$ cat src/rtl/elevator_pkg.sv
// Shared definitions for the elevator blocks: floor codes, controller state
// encoding and travel-direction encoding. elevator_design uses these as well.
package elevator_pkg;

    localparam int FLOOR_COUNT = 8;
    localparam int FLOOR_W     = 3;

    typedef logic [FLOOR_W-1:0] floor_t;

    localparam floor_t F0 = 3'd0;
    localparam floor_t F1 = 3'd1;
    localparam floor_t F2 = 3'd2;
    localparam floor_t F3 = 3'd3;
    localparam floor_t F4 = 3'd4;
    localparam floor_t F5 = 3'd5;
    localparam floor_t F6 = 3'd6;
    localparam floor_t F7 = 3'd7;

    typedef enum logic [1:0] {
        IDLE = 2'd0,
        MOVE = 2'd1,
        DOOR = 2'd2
    } state_t;

    typedef enum logic {
        DIR_UP   = 1'b0,
        DIR_DOWN = 1'b1
    } dir_t;

    // One-hot bitmap with only the bit for floor f set.
    function automatic logic [FLOOR_COUNT-1:0] floor_onehot(input floor_t f);
        return {{(FLOOR_COUNT-1){1'b0}}, 1'b1} << f;
    endfunction

endpackage

$ cat src/rtl/elevator_target_select.sv
// SCAN target search: given the pending bitmap, the current floor and the
// current direction, return the nearest pending floor ahead, or, when none
// is ahead, the nearest floor behind together with the reversed direction.
// The current floor itself is never returned; the caller handles it.
module elevator_target_select
    import elevator_pkg::*;
(
    input  logic [FLOOR_COUNT-1:0] pending,
    input  floor_t                 cur_floor,
    input  dir_t                   dir,
    output logic                   found,
    output floor_t                 target,
    output dir_t                   new_dir
);

    logic [FLOOR_COUNT-1:0] above;
    logic [FLOOR_COUNT-1:0] below;
    floor_t                 lo_above;
    floor_t                 hi_below;

    // Split the pending calls into those strictly above and strictly below.
    genvar gi;
    generate
        for (gi = 0; gi < FLOOR_COUNT; gi++) begin : g_split
            assign above[gi] = pending[gi] && (floor_t'(gi) > cur_floor);
            assign below[gi] = pending[gi] && (floor_t'(gi) < cur_floor);
        end
    endgenerate

    // Nearest call above (lowest set bit) and nearest call below (highest set bit).
    always_comb begin
        lo_above = cur_floor;
        hi_below = cur_floor;
        for (int i = FLOOR_COUNT - 1; i >= 0; i--) begin
            if (above[i]) lo_above = floor_t'(i);
        end
        for (int i = 0; i < FLOOR_COUNT; i++) begin
            if (below[i]) hi_below = floor_t'(i);
        end
    end

    // Keep the current direction while anything lies ahead, otherwise reverse.
    always_comb begin
        found   = |(above | below);
        target  = cur_floor;
        new_dir = dir;
        if (dir == DIR_UP) begin
            if (|above) begin
                target  = lo_above;
                new_dir = DIR_UP;
            end else if (|below) begin
                target  = hi_below;
                new_dir = DIR_DOWN;
            end
        end else begin
            if (|below) begin
                target  = hi_below;
                new_dir = DIR_DOWN;
            end else if (|above) begin
                target  = lo_above;
                new_dir = DIR_UP;
            end
        end
    end

endmodule

$ cat src/rtl/elevator_call_scheduler.sv
// Elevator call scheduler: latches call pulses into a pending bitmap, picks
// targets with SCAN, drives up/down/inf towards elevator_design, and holds a
// door dwell at each stop. All outputs are registered.
// Optional build macro ELEV_SCHED_FIRE_RECALL_EN adds the fire_recall input
// (send the car to floor 0 and hold the door open while it stays high).
module elevator_call_scheduler
    import elevator_pkg::*;
#(
    parameter int NUM_FLOORS  = 8,
    parameter int DOOR_CYCLES = 4
) (
    input  logic                  clk,
    input  logic                  rst,
`ifdef ELEV_SCHED_FIRE_RECALL_EN
    input  logic                  fire_recall,
`endif
    input  logic [NUM_FLOORS-1:0] call_req,
    input  logic [2:0]            cur_floor,
    output logic                  up,
    output logic                  down,
    output logic [2:0]            inf,
    output logic                  door_open,
    output logic [NUM_FLOORS-1:0] pending,
    output logic                  busy
);

    localparam logic [7:0] DOOR_LOAD = 8'(DOOR_CYCLES - 1);

    state_t                  state_reg, state_next;
    dir_t                    dir_reg, dir_next;
    logic [NUM_FLOORS-1:0]   pending_reg, pending_next;
    logic [NUM_FLOORS-1:0]   clear_mask;
    logic [7:0]              cnt_reg, cnt_next;
    logic                    up_reg, up_next;
    logic                    down_reg, down_next;
    floor_t                  inf_reg, inf_next;
    logic                    door_reg, door_next;
    logic                    busy_reg, busy_next;
`ifdef ELEV_SCHED_FIRE_RECALL_EN
    logic                    fire_reg;
`endif

    logic                    sel_found;
    floor_t                  sel_target;
    dir_t                    sel_dir;
    logic                    at_cur;
    logic                    call_at_cur;
    logic                    arrived;
    logic                    retarget;

    elevator_target_select u_target_select (
        .pending   (pending_reg),
        .cur_floor (cur_floor),
        .dir       (dir_reg),
        .found     (sel_found),
        .target    (sel_target),
        .new_dir   (sel_dir)
    );

    assign at_cur      = pending_reg[cur_floor];
    assign call_at_cur = call_req[cur_floor];
    assign arrived     = (cur_floor == inf_reg);
    // A call strictly between here and the current target, in the travel direction.
    assign retarget    = sel_found && (sel_dir == dir_reg) &&
                         ((dir_reg == DIR_UP) ? (sel_target < inf_reg)
                                              : (sel_target > inf_reg));

    // State, call bitmap, dwell counter and registered outputs.
    always_ff @(posedge clk or negedge rst) begin
        if (!rst) begin
            state_reg   <= IDLE;
            dir_reg     <= DIR_UP;
            pending_reg <= '0;
            cnt_reg     <= '0;
            up_reg      <= 1'b0;
            down_reg    <= 1'b0;
            inf_reg     <= F0;
            door_reg    <= 1'b0;
            busy_reg    <= 1'b0;
`ifdef ELEV_SCHED_FIRE_RECALL_EN
            fire_reg    <= 1'b0;
`endif
        end else begin
            state_reg   <= state_next;
            dir_reg     <= dir_next;
            pending_reg <= pending_next;
            cnt_reg     <= cnt_next;
            up_reg      <= up_next;
            down_reg    <= down_next;
            inf_reg     <= inf_next;
            door_reg    <= door_next;
            busy_reg    <= busy_next;
`ifdef ELEV_SCHED_FIRE_RECALL_EN
            fire_reg    <= fire_recall;
`endif
        end
    end

    // Next state, direction, dwell count and call bitmap.
    always_comb begin
        state_next = state_reg;
        dir_next   = dir_reg;
        cnt_next   = cnt_reg;
        clear_mask = '0;
        case (state_reg)
            IDLE: begin
                if (at_cur) begin
                    state_next = DOOR;
                    cnt_next   = DOOR_LOAD;
                    clear_mask = floor_onehot(cur_floor);
                end else if (sel_found) begin
                    state_next = MOVE;
                    dir_next   = sel_dir;
                end
            end
            MOVE: begin
                if (arrived) begin
                    state_next = DOOR;
                    cnt_next   = DOOR_LOAD;
                    clear_mask = floor_onehot(inf_reg);
                end
            end
            DOOR: begin
                // A repeat call for this floor is absorbed and restarts the dwell.
                clear_mask = floor_onehot(cur_floor);
                if (call_at_cur) begin
                    cnt_next = DOOR_LOAD;
                end else if (cnt_reg == 8'd0) begin
                    state_next = IDLE;
                end else begin
                    cnt_next = cnt_reg - 8'd1;
                end
            end
            default: begin
                state_next = IDLE;
            end
        endcase
        pending_next = (pending_reg | call_req) & ~clear_mask;
`ifdef ELEV_SCHED_FIRE_RECALL_EN
        if (fire_recall) begin
            pending_next = '0;
            dir_next     = DIR_DOWN;
            cnt_next     = '0;
            state_next   = (cur_floor == F0) ? DOOR : MOVE;
        end else if (fire_reg) begin
            pending_next = call_req;
            dir_next     = DIR_UP;
            cnt_next     = '0;
            state_next   = IDLE;
        end
`endif
    end

    // Next values of the registered command outputs.
    always_comb begin
        up_next   = up_reg;
        down_next = down_reg;
        inf_next  = inf_reg;
        door_next = door_reg;
        case (state_reg)
            IDLE: begin
                up_next   = 1'b0;
                down_next = 1'b0;
                door_next = 1'b0;
                if (at_cur) begin
                    door_next = 1'b1;
                end else if (sel_found) begin
                    inf_next  = sel_target;
                    up_next   = (sel_target > cur_floor);
                    down_next = ~(sel_target > cur_floor);
                end
            end
            MOVE: begin
                if (arrived) begin
                    up_next   = 1'b0;
                    down_next = 1'b0;
                    door_next = 1'b1;
                end else if (retarget) begin
                    inf_next = sel_target;
                end
            end
            DOOR: begin
                up_next   = 1'b0;
                down_next = 1'b0;
                door_next = (state_next == DOOR);
            end
            default: begin
                up_next   = 1'b0;
                down_next = 1'b0;
                door_next = 1'b0;
            end
        endcase
`ifdef ELEV_SCHED_FIRE_RECALL_EN
        if (fire_recall) begin
            up_next   = 1'b0;
            inf_next  = F0;
            down_next = (cur_floor != F0);
            door_next = (cur_floor == F0);
        end else if (fire_reg) begin
            up_next   = 1'b0;
            down_next = 1'b0;
            door_next = 1'b0;
        end
`endif
        busy_next = (state_next != IDLE);
    end

    assign up        = up_reg;
    assign down      = down_reg;
    assign inf       = inf_reg;
    assign door_open = door_reg;
    assign pending   = pending_reg;
    assign busy      = busy_reg;

endmodule

$ cat config.mk
export PLATFORM = asap7
export DESIGN_NAME = elevator_call_scheduler
export DESIGN_NICKNAME = d
export VERILOG_FILES = /design/src/rtl/elevator_pkg.sv /design/src/rtl/elevator_target_select.sv /design/src/rtl/elevator_call_scheduler.sv
export SDC_FILE = /design/constraint.sdc
export NUM_CORES = 1
export LEC_CHECK = 0
export CORE_AREA = 1 1 10.9 10.1
export CORNER = TC
export DETAILED_ROUTE_END_ITERATION = 8
export DIE_AREA = 0 0 11.9 11.1
export DONT_BUFFER_PORTS = 1
export GPL_TIMING_DRIVEN = 0
export MAX_ROUTING_LAYER = M5
export PLACE_DENSITY = 0.58
export SYNTH_ARGS = -nofsm -noshare
export SYNTH_HDL_FRONTEND = slang
export SYNTH_SLANG_ARGS = --single-unit
$ cat constraint.sdc
# times in ps, capacitances in fF
create_clock -name clk -period 497 [get_ports clk]
set_clock_uncertainty 20 [all_clocks]
set_input_delay 99.4 -clock clk [delete_from_list [all_inputs] [get_ports clk]]
set_output_delay 99.4 -clock clk [all_outputs]
set_load 1 [all_outputs]
* Word level (Yosys, flattened, before mapping)
Index checks and enable logic that the tools add are counted.
** Cells by class
- Add/sub/neg operators :: 1
- Order comparisons :: 18
- Multiplexer cells :: 58
- Shifts and indexed selects :: 2
- Eq/ne operators :: 12
- Bitwise operators :: 6
- Reductions and logical operators :: 27
** Operator list (number)
- 2-to-1 mux 3 bit :: 23
- 2-to-1 mux 8 bit :: 6
- one-hot mux 8 bit (3 select lines) :: 2
- logical AND 1 bit :: 16
- << shifter 1 x 3 -> 8 bit, first input constant :: 2
- 2-to-1 mux 1 bit :: 15
- OR reduction 7 bit :: 2
- > comparator 3 bit, first input constant :: 4
- != test 2 bit, second input constant :: 6
- 2-to-1 mux 2 bit :: 5
- < comparator 3 bit, first input constant :: 3
- AND 8 bit :: 1
- zero test 8 bit :: 1
- inverter 8 bit :: 1
- OR 8 x 7 -> 8 bit :: 1
- OR 8 bit :: 1
- OR reduction 8 bit :: 1
- subtractor 8 x 1 -> 8 bit, second input constant :: 1
- binary-select mux 1 bit (select 3 bit) :: 2
- > comparator 2 x 3 -> 1 bit, first input constant :: 2
- > comparator 3 bit :: 2
- < comparator 1 x 3 -> 1 bit, first input constant :: 2
- < comparator 2 x 3 -> 1 bit, first input constant :: 2
- one-hot mux 2 bit (3 select lines) :: 1
- 18 further kinds :: 22
** Word-level totals
- Output and inout port bits :: 15
- Bits of input ports :: 13
- Register bits after elaboration :: 26

* Depth between registers and ports, before layout
Gate-level depths: netlist of run 1.
- Depth in word-level cells :: 18
- Depth in mapped cells :: 12
- Depth with buffers taken out :: 10

* Cells and area by module
A second synthesis of run 1 with hierarchy kept.
** Unflattened totals
- Cells, all modules :: 261
- Area, all modules :: 32.863 sq um
** By module, submodules not included
- elevator_call_scheduler :: instances 1, cells an instance 188, area each 25.923 sq um, sequential area each 9.856 sq um
- elevator_target_select :: instances 1, cells an instance 73, area each 6.940 sq um, sequential area each 0.000 sq um

* Worst setup path after synthesis of run 1
Ideal clock, no wire load.
- Kind :: input to register
- Start :: input port cur_floor[2]
- End :: register inf_reg[1], in the netlist inf[1]
- Setup slack :: 58.4 ps
- Stages on the path :: 11
- Buffers on the path :: 1
- Arrival time :: 395.4 ps
- Cell sequence :: BUFx4f -> AOI21x1 -> AO21x1 -> OR3x1 -> OA211x2 -> OR3x2 -> AO33x2 -> AO21x1 -> AO211x2 -> AO31x2 -> OAI21x1
** On the way
- Word-level cells in the longest chain between the ends :: 17
** Ends and longest elaborated chain
- start, declared :: RTL line elevator_call_scheduler.sv:18 : input logic [2:0] cur_floor,
- < comparator 1 x 3 -> 1 bit or > comparator 3 bit (tied branches) :: RTL line elevator_target_select.sv:26, elevator_target_select.sv:25
- logical AND 1 bit, on equally long branches :: RTL line elevator_target_select.sv:26, elevator_target_select.sv:25
- 2-to-1 mux 3 bit, on equally long branches (7 in series) :: RTL line elevator_target_select.sv:38, elevator_target_select.sv:35
- 2-to-1 mux 3 bit, on equally long branches :: RTL line elevator_target_select.sv:51, elevator_target_select.sv:59
- 2-to-1 mux 3 bit, on equally long branches :: RTL line elevator_target_select.sv:48, elevator_target_select.sv:56
- 2-to-1 mux 3 bit :: RTL line elevator_target_select.sv:47 : if (dir == DIR_UP) begin
- < comparator 3 bit or > comparator 3 bit (tied branches) :: RTL line elevator_call_scheduler.sv:65, elevator_call_scheduler.sv:66
- 2-to-1 mux 1 bit :: RTL line elevator_call_scheduler.sv:65 : ((dir_reg == DIR_UP) ? (sel_target < inf_reg)
- logical AND 1 bit :: RTL line elevator_call_scheduler.sv:64 : assign retarget = sel_found && (sel_dir == dir_reg) &&
- != test 2 bit (no source line)
- AND reduction 5 bit (no source line)
- end signal, assigned :: RTL line elevator_call_scheduler.sv:90 : inf_reg <= inf_next;
- end, declared :: RTL line elevator_call_scheduler.sv:36 : floor_t inf_reg, inf_next;
Several ways; a longest one is shown, not always the timed one. The select of a mux whose other input is x is not followed.
A chain may end at the register's enable or synchronous reset.

* Worst setup path after layout of run 1
- Start :: register pending_reg[5], in the netlist pending[5]
- End :: register inf_reg[0], in the netlist inf[0]
** On the way
- Word-level cells in the longest chain between the ends :: 14
** Ends and longest elaborated chain
- start, declared :: RTL line elevator_call_scheduler.sv:31 : logic [NUM_FLOORS-1:0] pending_reg, pending_next;
- start signal, assigned :: RTL line elevator_call_scheduler.sv:86 : pending_reg <= pending_next;
- logical AND 1 bit :: RTL line elevator_target_select.sv:25 : assign above[gi] = pending[gi] && (floor_t'(gi) > cur_floor);
- 2-to-1 mux 3 bit (5 in series) :: RTL line elevator_target_select.sv:35 : if (above[i]) lo_above = floor_t'(i);
- 2-to-1 mux 3 bit :: RTL line elevator_target_select.sv:59 : end else if (|above) begin
- 2-to-1 mux 3 bit :: RTL line elevator_target_select.sv:56 : if (|below) begin
- 2-to-1 mux 3 bit :: RTL line elevator_target_select.sv:47
- < comparator 3 bit or > comparator 3 bit (tied branches) :: RTL line elevator_call_scheduler.sv:65, elevator_call_scheduler.sv:66
- 2-to-1 mux 1 bit :: RTL line elevator_call_scheduler.sv:65
- logical AND 1 bit :: RTL line elevator_call_scheduler.sv:64
- != test 2 bit (no source line)
- AND reduction 5 bit (no source line)
Several ways; a longest one is shown, not always the timed one. The select of a mux whose other input is x is not followed.

==> results of run 1 <==
[worst max-delay path by stage]
stage / slack [ps] / end / start
floorplan: 58 / inf[1] / cur_floor[2]
global placement: 45 / inf[0] / cur_floor[1]
detailed placement: 43 / inf[2] / cur_floor[1]
CTS: 66 / inf[2] / pending[5]
global route: 54 / inf[0] / pending[5]
finish: 63 / inf[0] / pending[5]
[logic make-up (layout without fill, tap and decap cells)]
| group | after synthesis | count (layout) | share of synthesized area |
|---|---|---|---|
| AO/OA/AOI/OAI | 101 | 101 | 0.3842 |
| buffers and inverters | 52 | 57 | 0.08955 |
| XOR/XNOR | 4 | 4 | 0.01876 |
| flip-flops | 26 | 26 | 0.2883 |
| AND/OR/NAND/NOR | 79 | 79 | 0.2179 |
| other | 1 | 26 | 0.001279 |
[critical path: stages (launching register included)]
cell	delay [ps]
DFFASRHQNx1	84
INVx2	25
OA21x2	24
OR4x1	37
OA211x2	39
OR3x2	47
AO33x2	50
AO21x1	23
AO211x2	34
AO31x2	26
OAI21x1	7
[layout make-up]
class | instances | area (µm²)
tie cells | 26 | 1.137
well taps | 66 | 1.925
flip-flops and latches | 26 | 9.856
plain buffers | 13 | 1.268
clock buffers | 3 | 0.2187
multi-input cells | 184 | 21.23
inverters | 39 | 1.793
fillers | 479 | 49.99
clock inverters | 1 | 0.07290
repair buffers | 1 | 0.07290
[power by group]
part | internal (mW) | total, mW | switching (mW)
combinational | 0.0662 | 0.151 | 0.0843
clock | 0.00720 | 0.0279 | 0.0207
sequential | 0.0725 | 0.0844 | 0.0119
[placed cells by master, fill, tap and decap left out, types with 5 or more instances in the layout]
master	n
OA21x2	17
BUFx2	11
AND2x2	11
NOR2x1	8
OA211x2	7
OR4x1	5
TIEHIx1	26
OR2x2	12
DFFASRHQNx1	26
INVx1	34
AOI21x1	8
OAI21x1	11
NAND2x1	16
AND3x1	13
AO32x1	7
AO31x2	6
AO21x1	18
OA222x2	10
OR3x1	7
[layer usage]
metal / track usage / vias up / wire length, µm
M1: - / 986 / -
M2: 0.1824 / 1471 / 319
M3: 0.1285 / 135 / 337
M4: 0.03451 / 17 / 89
M5: 0.009798 / 0 / 14
M6: - / 0 / 0
M7: - / - / 0
==> summary.txt, run 1 <==
CLOCKING
-------------------------------------------------------------------------------
Setup Fix Bufs, Post-CTS .........................................            0
Clk Latency, worst-skew pair .....................................        55 ps
Root buffer selected by CTS ......................................        BUFx2
Count of H-tree levels built during CTS ..........................            1
Resized cells post-CTS ...........................................            0
Clock Tree Buf Depth .............................................            2
Cts-stage hold buffer count ......................................            1
Sinks on the clock net ...........................................           26
Clock transition at the registers of the reported paths ..........        47 ps
Number of CTS-inserted buffers ...................................            3
TritonCTS clock tree .............................................        built

PLACEMENT
-------------------------------------------------------------------------------
Buffers on Ports .................................................            0
Final estimated routing congestion in global placement ...........       0.5801
DP Area ..........................................................    37.21 µm²
Worst-case setup slack after placement ...........................     43.43 ps
Placed wire-length estimate after detailed placement .............     597.1 µm
Cell total after placement .......................................          354

FLOORPLAN
-------------------------------------------------------------------------------
Height of the die ................................................     11.10 µm
Die width ........................................................     11.90 µm
Io pins ..........................................................           28
Placement Rows ...................................................           33
Core Area ........................................................    87.57 µm²
Initial cell density of the core .................................       0.3904
Die footprint ....................................................    132.1 µm²

DETAILED ROUTING
-------------------------------------------------------------------------------
# DRC ............................................................            0
Via count normalized by instance count ...........................        7.267
Vias .............................................................         2609
Average wire per cell in the routed design .......................     2.120 µm
Total length of routed wires .....................................       761 µm
Count of TritonRoute iterations in the first routing pass ........            4
Drt initial violations ...........................................           89
ANT nets after route .............................................            0

TIMING
-------------------------------------------------------------------------------
Sum of negative setup slack ......................................         0 ps
Tmin final .......................................................     433.6 ps
Worst hold slack .................................................     26.26 ps
RSZ-0062 raised after global routing .............................           no
Post-route clock period utilization ..............................       0.8724
Headroom to the max-slew limit ...................................       0.6355
Count of endpoints failing hold in the final timing report .......            0
Final worst-path setup slack .....................................     63.43 ps
Total of endpoints with negative setup slack in the final report .            0
Highest clock rate ...............................................    2.306 GHz
Final number of max-transition violations ........................            0
Worst slew pin tran ..............................................     116.6 ps

MIN PATH
-------------------------------------------------------------------------------
Hold path start ..................................................  call_req[6]
Classification of the worst-slack hold path ......................       in2reg
End point of the most critical hold path .........................   pending[6]
Hold Path Cell Cnt ...............................................            1

POWER AND IR DROP
-------------------------------------------------------------------------------
PwrDens ..........................................................  6996 nW/µm²
Final total power ................................................    0.2628 mW
Peak supply drop .................................................     2.232 mV
Standby leakage power ............................................     26.43 nW

SETUP PATH
-------------------------------------------------------------------------------
Depth of the worst register-to-register path .....................           10
Req. time, crit path .............................................       514 ps
FF-to-FF End .....................................................       inf[0]
Element type at the critical path start ..........................     register
Startpoint of the lowest-slack register-to-register path .........   pending[5]
Flop2flop setup slack ............................................        63 ps
Sort of element at the end of the critical path ..................     register
Arrival time reported for the critical path endpoint .............       451 ps
Peak fanout along the critical path ..............................            6
Path type of the worst setup path ................................      reg2reg

SYNTH
-------------------------------------------------------------------------------
Yosys top cell area share ........................................       0.2883
Instance count of the mapped netlist .............................          263
Flip-flop cell with the highest count after synthesis ............  DFFASRHQNx1
Syn. warnings ....................................................            1
Syn Std Cell Area ................................................    34.19 µm²
Leading post-synthesis cells by instance count ................... 34 x INVx1, 26 x DFFASRHQNx1, 18 x AO21x1
Avg Synthesized Cell Area ........................................   0.1300 µm²
Post-synth ARST share ............................................        1.000
Number of synthesized register bits ..............................           26
Sequential cell area fraction in the yosys report ................       0.2883
Area leader, netlist .............................................  DFFASRHQNx1
Largest cells by area after synthesis ............................ DFFASRHQNx1 29%, OA222x2 5.1%, OA21x2 5.1%, AO21x1 4.6%, INVx1 4.3%
Count of distinct cell types in the synthesized netlist ..........           41
Leading cell type by number of instances after synthesis .........        INVx1

FINAL LAYOUT
-------------------------------------------------------------------------------
Final non-filler cell total ......................................          359
Finished layout cell area ........................................    37.57 µm²
Number of nets in the layout .....................................          307
Fraction of layout cells with a size suffix above 1 ..............       0.3413
Area delta synth->final ..........................................       9.894%
Post-route core utilization ......................................       0.4291
Number of inserted diodes ........................................            0

GRT
-------------------------------------------------------------------------------
Via count of the first global-routing pass .......................         2280
Overflow left after global routing ...............................            0
First-pass GRT wire length .......................................      1208 µm
Pin count of the biggest net entering global routing .............           27
Overall global routing resource usage ............................      0.09408

FLOW RUN
-------------------------------------------------------------------------------
Max-cap check violation count ....................................            0

OUTCOME
-------------------------------------------------------------------------------
Result of the run ................................................ finished clean

Note: power is estimated with default switching activity, not from simulation.
==> run 2, diff against run 1 <==
Settings changed: CORE_AREA 1 1 10.9 10.1 to 1.2 1.2 10.9 10.1, DIE_AREA 0 0 11.9 11.1 to 0 0 12.1 11.3, SYNTH_HIERARCHICAL set to 1, SYNTH_MINIMUM_KEEP_SIZE set to 0.
==> run 2 against run 1 <==
  * Design area shrank 2.8%
  * Setup slack lost 44 ps
  * Sequential power grew 8.6%
  * Critical path type unchanged
  * Utilization grew 1.1 points
  * Via count shrank 5.3%
  * Largest power group unchanged
  * Wire length shrank 7.9%
  * Count of clock-buffer cells in the layout is the same
  * Flip-flop and latch count is the same
  * Synthesized cell count shrank 0.76%
==> summary.txt, run 2 <==
POWER AND IR DROP
-------------------------------------------------------------------------------
Part of the total power dissipated in the clock network ..........        0.092
Standby leakage power ............................................     26.39 nW
Internal portion of total power ..................................    0.1634 mW
Net switching power figure .......................................    0.1278 mW
Sequential Power Share ...........................................        0.315
Comb pwr share ...................................................        0.593
Switching fraction of total power ................................       0.4389
PwrDens ..........................................................  7973 nW/µm²
Peak supply drop .................................................     2.214 mV

SYNTH
-------------------------------------------------------------------------------
Instance count of the mapped netlist .............................          261
Yosys top cell area share ........................................       0.2999
Leading post-synthesis cells by instance count ................... 36 x INVx1, 31 x NAND2x1, 26 x DFFASRHQNx1
Area leader, netlist .............................................  DFFASRHQNx1
Number of synthesized register bits ..............................           26
Largest cells by area after synthesis ............................ DFFASRHQNx1 30%, NAND2x1 8.3%, INVx1 4.8%, OA222x2 4.8%, AO21x1 4.5%
Sequential cell area fraction in the yosys report ................       0.2999
Count of distinct cell types in the synthesized netlist ..........           38
Leading cell type by number of instances after synthesis .........        INVx1
Post-synth ARST share ............................................        1.000
Avg Synthesized Cell Area ........................................   0.1259 µm²
Syn Std Cell Area ................................................    32.86 µm²
Flip-flop cell with the highest count after synthesis ............  DFFASRHQNx1
Syn. warnings ....................................................           33

PLACEMENT
-------------------------------------------------------------------------------
DP Area ..........................................................    35.94 µm²
Worst-case setup slack after placement ...........................    -16.91 ps
Final estimated routing congestion in global placement ...........       0.6091
Placed wire-length estimate after detailed placement .............       556 µm
Buffers on Ports .................................................            0

OUTCOME
-------------------------------------------------------------------------------
Result of the run ................................................ finished clean

CLOCKING
-------------------------------------------------------------------------------
Number of CTS-inserted buffers ...................................            3
Count of H-tree levels built during CTS ..........................            1
TritonCTS clock tree .............................................        built
Sinks on the clock net ...........................................           26
Root buffer selected by CTS ......................................        BUFx2
Clock transition at the registers of the reported paths ..........        46 ps
Clock Tree Buf Depth .............................................            2
Clk Latency, worst-skew pair .....................................        53 ps

FLOORPLAN
-------------------------------------------------------------------------------
Core Area ........................................................    83.05 µm²
Io pins ..........................................................           28
Initial cell density of the core .................................       0.3957
Die width ........................................................     12.10 µm
Height of the die ................................................     11.30 µm
Placement Rows ...................................................           32
Die footprint ....................................................    136.7 µm²

FINAL LAYOUT
-------------------------------------------------------------------------------
Number of inserted diodes ........................................            0
Leading cell type in the layout, fill and taps excluded ..........        INVx1
Post-route core utilization ......................................       0.4398
Number of nets in the layout .....................................          307
Commonest cells after routing, fill and taps aside ............... 33 x INVx1, 31 x NAND2x1, 26 x DFFASRHQNx1, 26 x TIEHIx1, 17 x AO21x1
Fraction of layout cells with a size suffix above 1 ..............       0.3549
Area delta synth->final ..........................................       11.14%
Finished layout cell area ........................................    36.52 µm²

TIMING
-------------------------------------------------------------------------------
Final number of max-transition violations ........................            0
Sum of negative setup slack ......................................         0 ps
Total of endpoints with negative setup slack in the final report .            0
Post-route clock period utilization ..............................       0.9614
Final worst-path setup slack .....................................     19.17 ps
Tmin final .......................................................     477.8 ps
RSZ-0062 raised after global routing .............................           no
Worst hold slack .................................................     27.52 ps
Headroom to the max-slew limit ...................................       0.6314
Count of endpoints failing hold in the final timing report .......            0
Highest clock rate ...............................................    2.093 GHz
Worst slew pin tran ..............................................     117.9 ps

GRT
-------------------------------------------------------------------------------
Pin count of the biggest net entering global routing .............           27
First-pass GRT wire length .......................................      1102 µm
Overflow left after global routing ...............................            0
Overall global routing resource usage ............................      0.08141
Via count of the first global-routing pass .......................         2173

DETAILED ROUTING
-------------------------------------------------------------------------------
Average wire per cell in the routed design .......................     1.964 µm
WL M4 ............................................................        84 µm
Via count normalized by instance count ...........................        6.924
Vias .............................................................         2472
Top Layer Used ...................................................           M5
Wl on M2 .........................................................       313 µm
Count of TritonRoute iterations in the first routing pass ........            4
Drt initial violations ...........................................           64
Total length of routed wires .....................................       701 µm
# DRC ............................................................            0
WL M3 ............................................................       293 µm
ANT nets after route .............................................            0

MIN PATH
-------------------------------------------------------------------------------
Classification of the worst-slack hold path ......................       in2reg

SETUP PATH
-------------------------------------------------------------------------------
Peak fanout along the critical path ..............................            8
Top Family by Delay on Critical Path ............................. compound AO/OA/AOI/OAI gates
Slowest-stage cell, CP ...........................................  DFFASRHQNx1
CP bufs+invs .....................................................            1
Worst stage delay on the critical path ...........................        72 ps
Path type of the worst setup path ................................      reg2reg
Sort of element at the end of the critical path ..................     register
Most used cell along the critical path ...........................        MAJx2
Element type at the critical path start ..........................     register
Cell-by-cell trace of the critical path .......................... INVx2 -> AO21x1 -> AO22x1 -> OR4x1 -> NAND2x1 -> OAI21x1 -> AO21x2 -> OR2x2 -> MAJx2 -> MAJx2 -> OA211x2 -> AOI21x1 -> OA21x2
Arrival time reported for the critical path endpoint .............       498 ps
Req. time, crit path .............................................       517 ps

FLOW RUN
-------------------------------------------------------------------------------
Max-cap check violation count ....................................            0

[run 2: changes by cell type after synthesis, moves of 5 or more]
cell,delta
OR3x1,+7
MAJx2,+6
NAND2x1,+15
AND3x1,-5
AO31x2,-6
[run 2: metrics by stage]
step	power, mW	instances
6_report	0.2912	357
5_1_grt	0.3036	357
4_1_cts	0.2918	355
3_5_place_dp	0.2641	350
3_3_place_gp	0.2634	350
2_1_floorplan	0.2445	286
[run 2: cell families (layout without fill, tap and decap cells)]
logic type	Yosys count	in the layout	synth area share
xor+xnor	3	3	0.01464
other cells	1	26	0.001331
compound gates	85	85	0.3261
buf+inv	50	57	0.08607
simple gates	90	90	0.2480
flops	26	26	0.2999
fa+ha+maj	6	6	0.02396
[run 2: power groups by stage]
stage	Clock (mW)	Sequential, mW	Combinational (mW)
after detailed placement	0	0.0936	0.170
after global routing	0.0288	0.0928	0.182
final	0.0269	0.0917	0.173
after CTS	0.0276	0.0917	0.172
after floorplan	0	0.0918	0.153
after global placement	0	0.0936	0.170
[run 2: final cells by class]
type                    instances  area [µm²]
plain buffers                  11       1.166
clock buffers                   3      0.2187
clock inverters                 1     0.07290
fillers                       465       46.52
inverters                      39       1.823
multi-input cells             184       20.14
flip-flops and latches         26       9.856
well taps                      64       1.866
tie cells                      26       1.137
repair buffers                  3      0.2479
[run 2: final timing paths]
check / startpoint / slack (ps) / depth (start not counted) / endpoint
worst max register to register: pending[5] / 19 / 13 / inf[1]
max in group asynchronous: rst / 390 / 1 / pending[7]
worst max-delay path: pending[5] / 19 / 13 / inf[1]
worst min-delay path: call_req[1] / 28 / 1 / pending[1]
worst min register to register: cnt_reg[7] / 33 / 1 / cnt_reg[7]
min in group asynchronous: rst / 36 / 1 / door_open
[run 2: layer usage]
layer | track usage | up-vias
M7 | - | -
M6 | - | 0
M5 | 0.006790 | 0
M4 | 0.02396 | 11
M3 | 0.1104 | 151
M2 | 0.1633 | 1350
M1 | - | 960
[run 2: worst register-to-register path: stages (launching register included)]
cell	delay (ps)
DFFASRHQNx1	72
INVx2	24
AO21x1	31
AO22x1	28
OR4x1	45
NAND2x1	24
OAI21x1	18
AO21x2	35
OR2x2	27
MAJx2	28
MAJx2	27
OA211x2	39
AOI21x1	22
OA21x2	26
[run 2: repair_timing]
action,4_1_cts,5_1_grt
hold endpoints to repair,26,0
endpoints found under the setup margin,3,3
gates resized for setup,1,2
pin swaps,0,2
setup buffers,0,2
hold buffers,1,0
